--- src/rtl/inst_fetch_queue_if.sv ---
// Fetch/decode handshake bundle for the instruction fetch queue.
// master = the fetch/decode pair driving the queue, slave = the queue itself.
interface inst_fetch_queue_if #(
  parameter int WIDTH    = 32,
  parameter int PC_WIDTH = 32,
  parameter int DEPTH    = 4
);
  localparam int AW = $clog2(DEPTH);

  logic                flush;
  logic                in_valid;
  logic                in_ready;
  logic [WIDTH-1:0]    in_inst;
  logic [PC_WIDTH-1:0] in_pc;
  logic                out_valid;
  logic                out_ready;
  logic [WIDTH-1:0]    out_inst;
  logic [PC_WIDTH-1:0] out_pc;
  logic [AW:0]         count;

  modport master (
    output flush, in_valid, in_inst, in_pc, out_ready,
    input  in_ready, out_valid, out_inst, out_pc, count
  );

  modport slave (
    input  flush, in_valid, in_inst, in_pc, out_ready,
    output in_ready, out_valid, out_inst, out_pc, count
  );
endinterface

--- src/rtl/inst_fetch_queue.sv ---
// DEPTH-entry first-word-fall-through queue of {pc, inst} pairs between
// fetch and decode. Flush drops every buffered entry on a redirect.

// One storage slot. No reset: contents are only observed through valid.
module inst_fetch_queue_entry #(
  parameter int EW = 64
) (
  input  logic          clk,
  input  logic          we,
  input  logic [EW-1:0] d,
  output logic [EW-1:0] q
);
  // capture the incoming entry when this slot is the write target
  always_ff @(posedge clk) begin
    if (we) q <= d;
  end
endmodule

module inst_fetch_queue #(
  parameter int WIDTH    = 32,
  parameter int PC_WIDTH = 32,
  parameter int DEPTH    = 4
) (
  input  logic                 clk,
  input  logic                 rst,
  inst_fetch_queue_if.slave    q
);
  localparam int AW = $clog2(DEPTH);
  localparam logic [AW:0] FULL = (AW+1)'(DEPTH);

  typedef struct packed {
    logic [PC_WIDTH-1:0] pc;
    logic [WIDTH-1:0]    inst;
  } fq_entry_t;

  localparam int EW = $bits(fq_entry_t);

  logic [AW-1:0]               wr_ptr, rd_ptr;
  logic [AW:0]                 count;
  logic                        full, empty, push, pop, wr_en;
  fq_entry_t                   din, head;
  logic [DEPTH-1:0][EW-1:0]    ent_q;
  logic [DEPTH-1:0]            ent_we;

  // Ready/valid come only from registered occupancy, so a pop never opens
  // a slot for a push in the same cycle and there is no out_ready->in_ready path.
  assign full   = (count == FULL);
  assign empty  = (count == '0);
  assign push   = q.in_valid & ~full;
  assign pop    = ~empty & q.out_ready;
  // A flushed or reset cycle must not leave a stale write behind.
  assign wr_en  = push & rst & ~q.flush;

  assign din.pc   = q.in_pc;
  assign din.inst = q.in_inst;

  // one slot per entry; write enable decoded from wr_ptr
  for (genvar i = 0; i < DEPTH; i++) begin : g_ent
    assign ent_we[i] = wr_en & (wr_ptr == AW'(i));
    inst_fetch_queue_entry #(.EW(EW)) u_ent (
      .clk (clk),
      .we  (ent_we[i]),
      .d   (din),
      .q   (ent_q[i])
    );
  end

  // pointer and occupancy bookkeeping; reset beats flush beats handshakes
  always_ff @(posedge clk) begin
    if (!rst) begin
      wr_ptr <= '0;
      rd_ptr <= '0;
      count  <= '0;
    end else if (q.flush) begin
      wr_ptr <= '0;
      rd_ptr <= '0;
      count  <= '0;
    end else begin
      if (push) wr_ptr <= wr_ptr + 1'b1;
      if (pop)  rd_ptr <= rd_ptr + 1'b1;
      case ({push, pop})
        2'b10:   count <= count + 1'b1;
        2'b01:   count <= count - 1'b1;
        default: count <= count;
      endcase
    end
  end

  // head fall-through, forced to zero when nothing is buffered
  always_comb begin
    head = fq_entry_t'(ent_q[rd_ptr]);
    if (empty) head = '0;
  end

  assign q.in_ready  = ~full;
  assign q.out_valid = ~empty;
  assign q.out_inst  = head.inst;
  assign q.out_pc    = head.pc;
  assign q.count     = count;
endmodule
--- src/flat_wrapper.sv ---
// flat-port wrapper written by rule: the top's interface ports become plain ports
module inst_fetch_queue_flat 
#(
  parameter int WIDTH    = 32,
  parameter int PC_WIDTH = 32,
  parameter int DEPTH    = 4
)
  (clk, rst, q_flush, q_in_valid, q_in_inst, q_in_pc, q_out_ready, q_in_ready, q_out_valid, q_out_inst, q_out_pc, q_count);
  inst_fetch_queue_if #(.WIDTH(WIDTH), .PC_WIDTH(PC_WIDTH), .DEPTH(DEPTH)) q_i ();
  input  logic clk;
  input  logic rst;
  input wire logic [$bits(q_i.flush)-1:0] q_flush;
  input wire logic [$bits(q_i.in_valid)-1:0] q_in_valid;
  input wire logic [$bits(q_i.in_inst)-1:0] q_in_inst;
  input wire logic [$bits(q_i.in_pc)-1:0] q_in_pc;
  input wire logic [$bits(q_i.out_ready)-1:0] q_out_ready;
  output wire logic [$bits(q_i.in_ready)-1:0] q_in_ready;
  output wire logic [$bits(q_i.out_valid)-1:0] q_out_valid;
  output wire logic [$bits(q_i.out_inst)-1:0] q_out_inst;
  output wire logic [$bits(q_i.out_pc)-1:0] q_out_pc;
  output wire logic [$bits(q_i.count)-1:0] q_count;
  assign q_i.flush = q_flush;
  assign q_i.in_valid = q_in_valid;
  assign q_i.in_inst = q_in_inst;
  assign q_i.in_pc = q_in_pc;
  assign q_i.out_ready = q_out_ready;
  assign q_in_ready = q_i.in_ready;
  assign q_out_valid = q_i.out_valid;
  assign q_out_inst = q_i.out_inst;
  assign q_out_pc = q_i.out_pc;
  assign q_count = q_i.count;
  inst_fetch_queue #(.WIDTH(WIDTH), .PC_WIDTH(PC_WIDTH), .DEPTH(DEPTH)) u_core (.clk(clk), .rst(rst), .q(q_i));
endmodule
--- config.mk ---
export PLATFORM = ihp-sg13g2
export DESIGN_NAME = inst_fetch_queue_flat
export DESIGN_NICKNAME = d
export VERILOG_FILES = /design/src/rtl/inst_fetch_queue_if.sv /design/src/rtl/inst_fetch_queue.sv /design/src/flat_wrapper.sv
export SDC_FILE = /design/constraint.sdc
export NUM_CORES = 1
export LEC_CHECK = 0
export CAP_MARGIN = 20
export CORE_ASPECT_RATIO = 1.4
export CORE_MARGIN = 35
export CORE_UTILIZATION = 35
export CTS_CLUSTER_DIAMETER = 200
export DETAILED_ROUTE_END_ITERATION = 6
export DONT_BUFFER_PORTS = 1
export HOLD_SLACK_MARGIN = 0.15
export PLACE_DENSITY_LB_ADDON = 0.25
export REMOVE_ABC_BUFFERS = 1
export SETUP_SLACK_MARGIN = 0.15
export SYNTH_ARGS = -nofsm -noshare
export SYNTH_HDL_FRONTEND = slang
export SYNTH_SLANG_ARGS = --single-unit
--- constraint.sdc ---
create_clock -name clk -period 2.9 [get_ports clk]
set_clock_uncertainty 0.05 [all_clocks]
set_input_delay 0.58 -clock clk [delete_from_list [all_inputs] [get_ports clk]]
set_output_delay 0.58 -clock clk [all_outputs]
set_load 0.02 [all_outputs]
== After elaboration in Yosys (flattened, before gate mapping) ==
Cells that the tools add are included.
Cells by class
  shifts and indexed selects: 0
  bitwise gates (word level): 12
  div/mod/pow operators: 0
  reduce and logical (&&, ||, !) cells: 4
  order comparisons: 1
  multiplexer cells: 4
  multiply operators: 0
  add/sub/neg operators: 4
  eq/ne operators: 6
Operators by type and width (count)
  $bmux 64 s2: 1
  $mux 64: 2
  $and 1x1->1: 8
  $eq 2x2->1 const B: 3
  $pmux 3 s2: 1
  $add 2x1->2 const B: 2
  $eq 2x1->1 const B: 2
  $not 1->1: 4
  $add 3x1->3 const B: 1
  $eq 3x3->1 const B: 1
  $logic_not 3->1: 1
  $lt 2x3->1 const B: 1
  $sub 3x1->3 const B: 1
  $logic_not 2->1: 1
  $reduce_bool 2->1: 1
  $reduce_or 2->1: 1
Word-level totals
  bits in latches: 0
  memories kept: 0
  RAM bits: 0
  output and inout port bits: 69
  register bits after elaboration: 263
  logic and storage cells: 38
  bits in read-only memories: 0
  input port bits: 69

== Longest topological paths before layout ==
Gate-level depths: netlist of run 1.
  word-level depth: 6
  gate-level depth with buffers: 7
  mapped depth without buffers: 4

== By module ==
Synthesis of run 1 repeated with hierarchy kept, for this count alone.
Unflattened totals
  cells, all modules: 760
  area, all modules: 22990.3 um^2
By module, submodules not included
  inst_fetch_queue_entry: cells an instance 136, area an instance 4628.5 um^2, sequential area each 3135.3 um^2, times used 4
  inst_fetch_queue: cells an instance 216, area an instance 4476.1 um^2, sequential area each 342.9 um^2, times used 1

== Worst setup path after synthesis of run 1 ==
Ideal clock, no wire load.
  path type: flip-flop to output port
  from: register u_core.count[2], in the netlist u_core.q.count[2]
  to: output q_out_pc[22]
  data required time: 2.270 ns
  setup slack: 1.381 ns
  path buffers: 3
  data arrival time: 0.889 ns
  cell stages (with the launch flop): 6
  path through: dfrbpq_1 -> buf_2 -> or3_1 -> buf_2 -> buf_1 -> and2_1
On the way
  word-level cells in the longest chain between the ends: 2
RTL lines
  from (decl): RTL line inst_fetch_queue.sv:39  | logic [AW:0] count;
  from (signal assigned): RTL line inst_fetch_queue.sv:82  | 2'b10: count <= count + 1'b1;
  from (signal assigned): RTL line inst_fetch_queue.sv:83  | 2'b01: count <= count - 1'b1;
  from (signal assigned): RTL line inst_fetch_queue.sv:84  | default: count <= count;
  $logic_not 3->1: RTL line inst_fetch_queue.sv:48  | assign empty = (count == '0);
  $mux 64: RTL line inst_fetch_queue.sv:92  | if (empty) head = '0;
  to (decl): RTL line flat_wrapper.sv:20  | output wire logic [$bits(q_i.out_pc)-1:0] q_out_pc;
No other way between the ends.

== Final worst setup path of run 1 ==
  from: register u_core.rd_ptr[0]
  to: output q_out_inst[12]
On the way
  word-level cells in the longest chain between the ends: 3
RTL lines
  from (decl): RTL line inst_fetch_queue.sv:38  | logic [AW-1:0] wr_ptr, rd_ptr;
  from (signal assigned): RTL line inst_fetch_queue.sv:80  | if (pop) rd_ptr <= rd_ptr + 1'b1;
  $bmux 64 s2: RTL line inst_fetch_queue.sv:91  | head = fq_entry_t'(ent_q[rd_ptr]);
  $mux 64 (implied by the code): RTL line inst_fetch_queue.sv:91
  $mux 64: RTL line inst_fetch_queue.sv:92
  to (decl): RTL line flat_wrapper.sv:19  | output wire logic [$bits(q_i.out_inst)-1:0] q_out_inst;
No other way between the ends. The select of a mux whose other input is x is not followed.

==> results.yml, run 1 <==
timing:
  timing_worst_slew_pin_value_ps: 507
  unrepaired_setup_endpoints_after_global_routing: "false"
  report.final.slew_viol_count: 0
  final_hold_viol_count: 0
  fanout_violations: 0
  slew_headroom: 0.798
  setup-tns-final_ps: 0
  post-route-min-period_ps: 2260
  achievable_clock_frequency_mhz: 443
  finalWorstSetupSlack_ps: 642
  timing.final.crit_share: 0.779
  setup_viol_count_final: 0
global_route:
  gr-max-usage-layer: "Metal2"
  globalRouteOverflowTotal: 0
  antenna_found_initial: 1
  grt_pass1_vias: 7239
  largest_net_degree_at_the_start_of_global_routing: 9
  grt_use_total: 0.0514
  global_route.usage.metal2: 0.120
  global_routing_metal3_resource_utilization: 0.0880
  grtUsagemetal4: 0
  grt_first_pass_wirelength_mm: 59.7
clock_network:
  cts.repair_timing.setup_buffer_count: 0
  clk_transition_reported_paths_ps: 20
  insertion_delay_of_the_later_clocked_pin_in_the_worst_skew_pair_ps: 270
  htree_levels: 3
  cts_root_buf: "sg13g2_buf_16"
  post_cts_resized: 0
  max_buffers_root_to_sink: 3
  hold_buffers: 0
  tritoncts_buffers: 42
  cts_num_sinks: 263
  tritoncts: "built"
power_and_ir_drop:
  power_switching_share: 0.153
  power_frac_seq: 0.572
  power-per-cell-area_nw_per_um2: 382
  power.internal_mw: 8.35
  p_sw_mw: 1.51
  pwr-share-clk: 0.365
  static-leakage-power_nw: 2430
  vdd_ir_drop_max_v: 0.00395
  part_of_the_power_in_combinational_logic: 0.063
min_path:
  hold_path_class: "reg2reg"
  worstHoldPathCells: 1
drt:
  drt-wirelength-per-cell_microns: 37.1
  post-route-drc-count: 0
  drtPass1Iterations: 4
  postRouteAntennaNets: 0
  routed_via_density: 5.76
  routed_wire_length_mm: 40.5
  route.vias.total: 6301
  routed-wl-metal3_mm: 19.2
  metal4_length_microns: 44
  metal2_length_mm: 21.3
  drtIter0Drc: 239
synthesis:
  synth.yosys.seq_area_share: 0.583
  mean_instance_size_in_the_synthesized_netlist_sq_um: 29.5
  synthDominantCellAreaShare: 0.583
  post_synth_main_area_contributors: "sg13g2_dfrbpq_1 58%, sg13g2_mux2_1 21%, sg13g2_mux4_1 11%"
  cell_type_with_the_largest_total_area_after_synthesis: "sg13g2_dfrbpq_1"
  synth.lib_cells_used.distinct: 26
  synthMostInstantiatedCell: "sg13g2_dfrbpq_1"
  netlist_top_cells_count: "263 x sg13g2_dfrbpq_1, 256 x sg13g2_mux2_1, 64 x sg13g2_and2_1, 64 x sg13g2_mux4_1, 26 x sg13g2_buf_8"
  yosys_most_used_dff: "sg13g2_dfrbpq_1"
  yosys_warnings: 1
  syn-cell-area_sq_um: 22100
  ys_ff_latch: 263
  synthesized_instance_count: 749
layout:
  area_growth_syn_to_layout_pct: 16.9
  antenna_cells_inserted: 0
  final_net_count: 1156
  drive_above_1_share: 0.0659
floorplanning:
  dieHeight_microns: 367
  die_x_microns: 282
  tap-cell-count: 0
  rows: 77
  placeableCoreArea_sq_um: 61800
  die_area_sq_um: 104000
  initial_core_util: 0.358
  ioPinCount: 138
setup_path:
  worst-r2r-cell-count: 7
  critPathRequiredTime_ps: 2270
  critical_path.endpoint_type: "primary output"
  worstPathArrival_ps: 1630
  critical_path_peak_fanout: 8
  critical_path.startpoint_type: "flop"
  worst-setup-path-type: "reg2out"
run:
  cap_violations: 0
placement:
  post-dp-hpwl_mm: 31.3
  post-place-ws_ps: 801
  gp_congestion: 0.516
  count_of_input_and_output_buffers: 0
outcome:
  status: "finished, final reports clean"
cells by family after synthesis:
kind of cell | Yosys count | synth area share
muxes | 320 | 0.320
DFF | 263 | 0.583
and+or+nand+nor | 92 | 0.0374
buffers and inverters | 58 | 0.0510
AOI/OAI and AO/OA | 10 | 0.00484
xor gates and xnor gates | 5 | 0.00328
other | 1 | 0.000328
placed cells by master (no fill, tap or decap):
master,Yosys,layout
sg13g2_a21o_1,1,1
sg13g2_a21oi_1,6,6
sg13g2_a21oi_2,2,2
sg13g2_a22oi_1,1,1
sg13g2_and2_1,64,64
sg13g2_buf_1,9,70
sg13g2_buf_16,6,49
sg13g2_buf_2,11,13
sg13g2_buf_4,5,4
sg13g2_buf_8,26,2
sg13g2_dfrbpq_1,263,263
sg13g2_inv_1,1,2
sg13g2_mux2_1,256,256
sg13g2_mux4_1,64,64
sg13g2_nand2_1,6,6
sg13g2_nand2b_1,3,3
sg13g2_nand3_1,4,4
sg13g2_nand3b_1,2,2
sg13g2_nor2_1,7,7
sg13g2_nor2_2,2,2
sg13g2_nor2b_1,2,2
sg13g2_nor4_1,1,1
sg13g2_or3_1,1,1
sg13g2_tiehi,1,263
sg13g2_xnor2_1,2,2
sg13g2_xor2_1,3,3
sequential cells by signal (all words and copies together) (netlist names):
name                  cells
u_core.rd_ptr             2
u_core.wr_ptr             2
u_core.q.count            3
u_core.g_ent.u_ent.q    256
cell type report:
cell class	count	area, sq um
clock inverter	1	5.44
multi-input combinational	427	8090
timing repair buffer	89	731
sequential	263	12900
fill	3524	35900
tie	263	1910
inverter	1	5.44
clock buffer	49	2220
final timing paths:
check | from | to | slack [ps]
setup / recovery | u_core.rd_ptr[0] | q_out_inst[12] | 640
hold / removal | u_core.g_ent[0].u_ent.q[19] | u_core.g_ent[0].u_ent.q[19] | 260
setup reg to reg | u_core.q.count[0] | u_core.g_ent[2].u_ent.q[24] | 1100
hold reg to reg | u_core.g_ent[0].u_ent.q[19] | u_core.g_ent[0].u_ent.q[19] | 260
metrics by stage:
step | std cells | utilization | hold slack, ps | cell area, sq um | power (mW)
4_1_cts | 1093 | 0.419 | 267 | 25800 | 9.95
6_report | 1093 | 0.419 | 264 | 25800 | 9.87
5_1_grt | 1093 | 0.419 | 274 | 25800 | 10.2
3_5_place_dp | 1043 | 0.383 | 259 | 23600 | 6.32
3_3_place_gp | 1043 | 0.383 | 258 | 23600 | 6.31
2_1_floorplan | 954 | - | 249 | 22900 | 6.18
per-layer routing:
| metal | part of all wire | vias up |
|---|---|---|
| Metal4 | 0.0011 | 0 |
| Metal5 | 0 | - |
| Metal2 | 0.52 | 2834 |
| Metal3 | 0.47 | 13 |
| Metal1 | - | 3454 |
power groups by stage:
stage	combinational (mW)	sequential, mW	clock (mW)
6_report	0.622	5.64	3.60
5_1_grt	0.692	5.68	3.79
4_1_cts	0.638	5.65	3.66
3_5_place_dp	0.630	5.69	0
3_3_place_gp	0.625	5.68	0
2_1_floorplan	0.551	5.63	0
worst max-delay path: stages (launching register included):
cell	delay [ps]
sg13g2_dfrbpq_1	420
sg13g2_buf_8	190
sg13g2_buf_1	290
sg13g2_mux4_1	320
sg13g2_and2_1	140
No activity file was read; power rests on OpenSTA's default activity.
==> run 2: changes to the inputs <==
- ABC_AREA: default -> 1
- clock period: 2.9 -> 2.2 ns (I/O delays scaled with it)
==> results.yml, run 2 <==
outcome:
  status: "finished, final reports clean"
synthesis:
  synth-xor-area-share: 0.00125
  synth_simple_gate_area_share: 0.168
  synthDominantCellAreaShare: 0.555
  synth_comb_area_leader: "compound AO/OA/AOI/OAI gates"
  yosys_most_used_dff: "sg13g2_dfrbpq_1"
  synthesized_instance_count: 1447
  cell_type_with_the_largest_total_area_after_synthesis: "sg13g2_dfrbpq_1"
  yosys_warnings: 1
  ys_ff_latch: 263
  post_synth_main_area_contributors: "sg13g2_dfrbpq_1 55%, sg13g2_o21ai_1 13%, sg13g2_nand2_1 8.3%"
  netlist_top_cells_count: "323 x sg13g2_o21ai_1, 265 x sg13g2_nand2_1, 263 x sg13g2_dfrbpq_1"
  synth.lib_cells_used.distinct: 21
  synth-compound-area-share: 0.177
  syn-cell-area_sq_um: 23200
  muxShareOfSynthArea: 0
  synthMostInstantiatedCell: "sg13g2_o21ai_1"
  mean_instance_size_in_the_synthesized_netlist_sq_um: 16.0
  synth.yosys.seq_area_share: 0.555
clock_network:
  post_cts_resized: 8
  hold_buffers: 0
  cts_root_buf: "sg13g2_buf_16"
  cts.repair_timing.setup_buffer_count: 0
  cts_num_sinks: 263
  insertion_delay_of_the_later_clocked_pin_in_the_worst_skew_pair_ps: 260
  tritoncts: "built"
  clk_transition_reported_paths_ps: 20
  tritoncts_buffers: 42
  htree_levels: 3
  max_buffers_root_to_sink: 3
drt:
  post-route-drc-count: 0
  drt-wirelength-per-cell_microns: 24.6
  drtPass1Iterations: 5
  route.vias.total: 10100
  postRouteAntennaNets: 0
  routed_wire_length_mm: 46.8
  routed_via_density: 5.31
  drtIter0Drc: 358
timing:
  fanout_violations: 0
  post-route-min-period_ps: 1880
  timing.final.crit_share: 0.853
  slew_headroom: 0.874
  timing_worst_slew_pin_value_ps: 317
  hold_ws_ps: 233
  final_hold_viol_count: 0
  achievable_clock_frequency_mhz: 533
  setup_viol_count_final: 0
  report.final.slew_viol_count: 0
  unrepaired_setup_endpoints_after_global_routing: "false"
setup_path:
  critical_path_peak_fanout: 8
  worst_r2r_startpoint: "u_core.q.count[1]"
  worstPathArrival_ps: 1390
  critical_path.startpoint_type: "flop"
  worst-r2r-cell-count: 9
  reg2reg_slack_ps: 510
  cell_type_with_the_highest_occurrence_count_on_the_critical_path: "sg13g2_buf_2"
  worst-setup-path-type: "reg2out"
  worst_path_dominant_cell_family: "buffers and inverters"
  cpMaxStageDelayCell: "sg13g2_dfrbpq_1"
  list_of_cells_traversed_by_the_critical_path: "nor2_2 > nand2_1 > inv_4 > buf_2 > buf_4 > a21oi_1 > buf_2"
  r2r-end: "u_core.g_ent[0].u_ent.q[1]"
  cp.buffers_inverters: 4
  critPathRequiredTime_ps: 1710
  longest_individual_stage_delay_on_the_worst_path_ps: 260
  critical_path.endpoint_type: "primary output"
placement:
  post-dp-hpwl_mm: 36.4
  count_of_input_and_output_buffers: 0
  gp_congestion: 0.523
  numPlacedInstances: 1851
global_route:
  gr-max-usage-layer: "Metal2"
  global_route.usage.metal2: 0.131
  antenna_found_initial: 0
  grt_pass1_vias: 10400
  grtUsagemetal4: 0
  largest_net_degree_at_the_start_of_global_routing: 9
  globalRouteOverflowTotal: 0
  grt_first_pass_wirelength_mm: 71.2
  global_routing_metal3_resource_utilization: 0.0971
  grt_use_total: 0.0563
floorplanning:
  ioPinCount: 138
  rows: 79
  initial_core_util: 0.358
  tap-cell-count: 0
  die_x_microns: 288
  die_area_sq_um: 108000
  placeableCoreArea_sq_um: 64900
  dieHeight_microns: 375
min_path:
  hold_path.startpoint: "u_core.g_ent[1].u_ent.q[24]"
  hold_path_class: "reg2reg"
  worstHoldPathCells: 2
  hold-path-endpoint: "u_core.g_ent[1].u_ent.q[24]"
layout:
  reg_with_most_ffs: "u_core.g_ent.u_ent.q"
  final_net_count: 1964
  fillerInstances: 4013
  layout.cells.most_common_list: "323 x sg13g2_o21ai_1, 265 x sg13g2_nand2_1, 263 x sg13g2_tiehi"
  largest_register_ffs: 256
  layoutNonFillerInstCount: 1901
  area_growth_syn_to_layout_pct: 20.4
  final_common_cell: "sg13g2_o21ai_1"
  drive_above_1_share: 0.0852
  largest_registers: "u_core.g_ent.u_ent.q (256), u_core.q.count (3)"
  antenna_cells_inserted: 0
power_and_ir_drop:
  static-leakage-power_nw: 2450
  power-per-cell-area_nw_per_um2: 469
  vdd_ir_drop_max_v: 0.0355
run:
  cap_violations: 0
==> run 2: cell types whose count changed in the layout (fill, tap and decap cells not counted), moves of 69 or more <==
| cell | previous run | this run |
|---|---|---|
| sg13g2_buf_2 | 13 | 82 |
| sg13g2_nand2b_1 | 3 | 129 |
| sg13g2_inv_1 | 2 | 136 |
| sg13g2_buf_1 | 70 | 149 |
| sg13g2_a21oi_1 | 6 | 130 |
| sg13g2_mux2_1 | 256 | 0 |
| sg13g2_nand2_1 | 6 | 265 |
| sg13g2_o21ai_1 | 0 | 323 |
==> run 2: cell type report <==
cell class / instances / area [sq um] / area share
Multi-Input combinational cell: 937 / 8030 / 0.287
Inverter: 139 / 767 / 0.0275
Tie cell: 263 / 1910 / 0.0683
Clock inverter: 1 / 5.44 / 0.000195
Clock buffer: 49 / 2220 / 0.0795
Timing Repair Buffer: 249 / 2130 / 0.0763
Sequential cell: 263 / 12900 / 0.461
==> run 2: cell families (layout without fill, tap and decap cells) <==
family / Yosys count / after routing
buffers and inverters: 246 / 438
flip-flops: 263 / 263
AO/OA/AOI/OAI: 453 / 453
other: 1 / 263
XOR/XNOR: 2 / 2
AND/OR/NAND/NOR: 482 / 482
==> run 2: worst reg2reg max path, stage delays in order, from the launching register on <==
cell and delay, ps:
sg13g2_dfrbpq_1 290, sg13g2_nor2_2 90, sg13g2_nand2_2 100, sg13g2_nand2_2 140, sg13g2_inv_1 80, sg13g2_nand3_1 270
sg13g2_buf_2 220, sg13g2_buf_4 120, sg13g2_buf_2 110, sg13g2_o21ai_1 90
==> run 2: worst max path at each step <==
stage,startpoint,end,slack (ps),cells after the start
global route,u_core.rd_ptr[0],q_out_inst[11],150,8
CTS,u_core.q.count[0],q_out_pc[9],140,7
finish,u_core.q.count[1],q_out_pc[29],320,7
global placement,u_core.rd_ptr[0],q_out_inst[18],390,7
floorplan,u_core.rd_ptr[0],q_out_inst[0],-1530,4
detailed placement,u_core.rd_ptr[0],q_out_inst[26],330,7
==> run 2: stage by stage <==
stage	utilization	total power, mW	cell area, sq um	setup WS, ps	TNS (ps)
after floorplan	-	8.12	23600	-1530	-294960
after global placement	0.396	8.39	25700	394	0
after detailed placement	0.396	8.41	25700	328	0
after CTS	0.430	13.2	27900	144	0
after global routing	0.430	13.5	28000	150	0
final	0.430	13.1	28000	323	0
==> run 2: report_power, final <==
group	switching [mW]	internal [mW]	total, mW
Clock	1.50	3.24	4.74
Combinational	0.520	0.427	0.947
Sequential	0.176	7.24	7.42
Total	2.20	10.9	13.1
==> run 2: routing by layer <==
layer	part of all wire	routed length, microns
Metal2	0.52	24500
Metal3	0.47	21800
Metal4	0.0088	413
Metal5	0	0
==> run 3: changes to the inputs <==
- CAP_MARGIN: 20 -> 10
- clock period: 2.2 -> 1.7 ns (I/O delays scaled with it)
==> results.yml, run 3 (synthesis results as in run 2) <==
outcome:
  status: "finished, final reports clean"
clock_network:
  cts_num_sinks: 263
  tritoncts: "built"
  insertion_delay_of_the_later_clocked_pin_in_the_worst_skew_pair_ps: 270
  cts_root_buf: "sg13g2_buf_16"
  clk_transition_reported_paths_ps: 20
  max_buffers_root_to_sink: 3
  tritoncts_buffers: 42
  htree_levels: 3
timing:
  achievable_clock_frequency_mhz: 637
  report.final.slew_viol_count: 0
  post-route-min-period_ps: 1570
  slew_headroom: 0.875
  unrepaired_setup_endpoints_after_global_routing: "true"
  final_hold_viol_count: 0
  fanout_violations: 0
  timing.final.crit_share: 0.923
  finalWorstSetupSlack_ps: 131
  setup_viol_count_final: 0
  setup-tns-final_ps: 0
  timing_worst_slew_pin_value_ps: 313
min_path:
  hold_path_class: "in2reg"
layout:
  largest_register_ffs: 256
  layout.cells.most_common_list: "323 x sg13g2_o21ai_1, 264 x sg13g2_nand2_1, 263 x sg13g2_tiehi"
  drive_above_1_share: 0.169
  reg_with_most_ffs: "u_core.g_ent.u_ent.q"
  final_common_cell: "sg13g2_o21ai_1"
  final_net_count: 2016
  fillerInstances: 3848
  multi_input_area_sq_um: 8360
  largest_registers: "u_core.g_ent.u_ent.q (256), u_core.q.count (3)"
  area_growth_syn_to_layout_pct: 32.0
  seqCellArea_sq_um: 12900
  antenna_cells_inserted: 0
setup_path:
  worstPathArrival_ps: 1180
  cpMaxStageDelayCell: "sg13g2_dfrbpq_2"
  critical_path_peak_fanout: 8
  list_of_cells_traversed_by_the_critical_path: "inv_4 > buf_16 > buf_8 > buf_16 > a21oi_2 > o21ai_1 > a21oi_1 > buf_2"
  critical_path.startpoint_type: "flop"
  critical_path.endpoint_type: "primary output"
  worst-setup-path-type: "reg2out"
  cell_type_with_the_highest_occurrence_count_on_the_critical_path: "sg13g2_buf_16"
  critPathRequiredTime_ps: 1310
  longest_individual_stage_delay_on_the_worst_path_ps: 220
drt:
  postRouteAntennaNets: 0
  routed-wl-metal3_mm: 22.2
  post-route-drc-count: 0
  route.vias.total: 10400
  drt-wirelength-per-cell_microns: 24.7
  metal4_length_microns: 448
  drtPass1Iterations: 4
  routed_wire_length_mm: 48.1
  drtIter0Drc: 398
  routed_via_density: 5.30
  metal2_length_mm: 25.5
floorplanning:
  ioPinCount: 138
  placeableCoreArea_sq_um: 64900
  rows: 79
  initial_core_util: 0.358
  die_x_microns: 288
  die_area_sq_um: 108000
  dieHeight_microns: 375
  tap-cell-count: 0
placement:
  post-dp-hpwl_mm: 36.5
  post-place-ws_ps: 147
  count_of_input_and_output_buffers: 0
  gp_congestion: 0.520
power_and_ir_drop:
  power-per-cell-area_nw_per_um2: 561
  vdd_ir_drop_max_v: 0.0232
  static-leakage-power_nw: 2340
global_route:
  largest_net_degree_at_the_start_of_global_routing: 9
  grt_use_total: 0.0574
  grt_pass1_vias: 10800
  grt_first_pass_wirelength_mm: 72.4
  antenna_found_initial: 0
  globalRouteOverflowTotal: 0
run:
  cap_violations: 0
-- run 3: cell types whose count changed in the layout (fill, tap and decap cells not counted), moves of 2 or more --
cell,change
sg13g2_buf_8,+45
sg13g2_dfrbpq_1,-2
sg13g2_dfrbpq_2,+2
sg13g2_a21oi_1,-60
sg13g2_buf_1,-67
sg13g2_a21oi_2,+60
sg13g2_buf_4,+29
sg13g2_dlygate4sd3_1,+15
sg13g2_buf_16,+23
sg13g2_buf_2,+7
-- run 3: per-stage QoR --
step	power (mW)	cells	utilization	hold WS [ps]	instance area, sq um
3_5_place_dp	10.9	1869	0.401	229	26000
6_report	17.2	1953	0.472	189	30700
2_1_floorplan	10.5	1602	-	216	23600
4_1_cts	17.2	1939	0.454	150	29500
3_3_place_gp	10.9	1868	0.400	225	26000
5_1_grt	17.7	1953	0.472	151	30700
-- run 3: metal layers --
| layer | part of all wire | vias up | global-route usage |
|---|---|---|---|
| Metal1 | - | 5674 | - |
| Metal2 | 0.53 | 4599 | 0.134 |
| Metal3 | 0.46 | 81 | 0.0978 |
| Metal4 | 0.0093 | 2 | 0.000388 |
| Metal5 | 0.00015 | - | 0 |
-- run 3: power breakdown --
| part | internal [mW] | switching (mW) |
|---|---|---|
| Clock | 4.19 | 1.98 |
| Sequential | 9.37 | 0.227 |
| Combinational | 0.702 | 0.731 |
| Total | 14.3 | 2.93 |
-- run 3: final timing paths --
check	startpoint	end	slack, ps	cells past startpoint
max	u_core.rd_ptr[0]	q_out_pc[18]	130	8
min	q_in_inst[17]	u_core.g_ent[1].u_ent.q[17]	190	2
max reg2reg	u_core.q.count[0]	u_core.g_ent[1].u_ent.q[34]	210	13
min reg2reg	u_core.g_ent[2].u_ent.q[26]	u_core.g_ent[2].u_ent.q[26]	240	2
-- run 3: worst max-delay path, delay by kind of cell, from the launching register on --
kind | cells | cell delay (ps)
flops | 1 | 220
compound gates | 3 | 250
buf+inv | 5 | 430
-- run 3: layout make-up --
| cell class | count | share of cell area |
|---|---|---|
| Sequential cell | 263 | 0.421 |
| Multi-Input combinational cell | 937 | 0.273 |
| Timing Repair Buffer | 301 | 0.146 |
| Clock buffer | 49 | 0.0725 |
| Tie cell | 263 | 0.0623 |
| Inverter | 139 | 0.0256 |
| Clock inverter | 1 | 0.000178 |
-- run 3: timing repair --
item	in CTS	in global routing
endpoints found under the setup margin	64	214
endpoints found under the hold margin	27	5
pin swaps	38	47
resized for setup	160	140
hold buffers	11	4
setup buffers	9	10
cloned	0	0
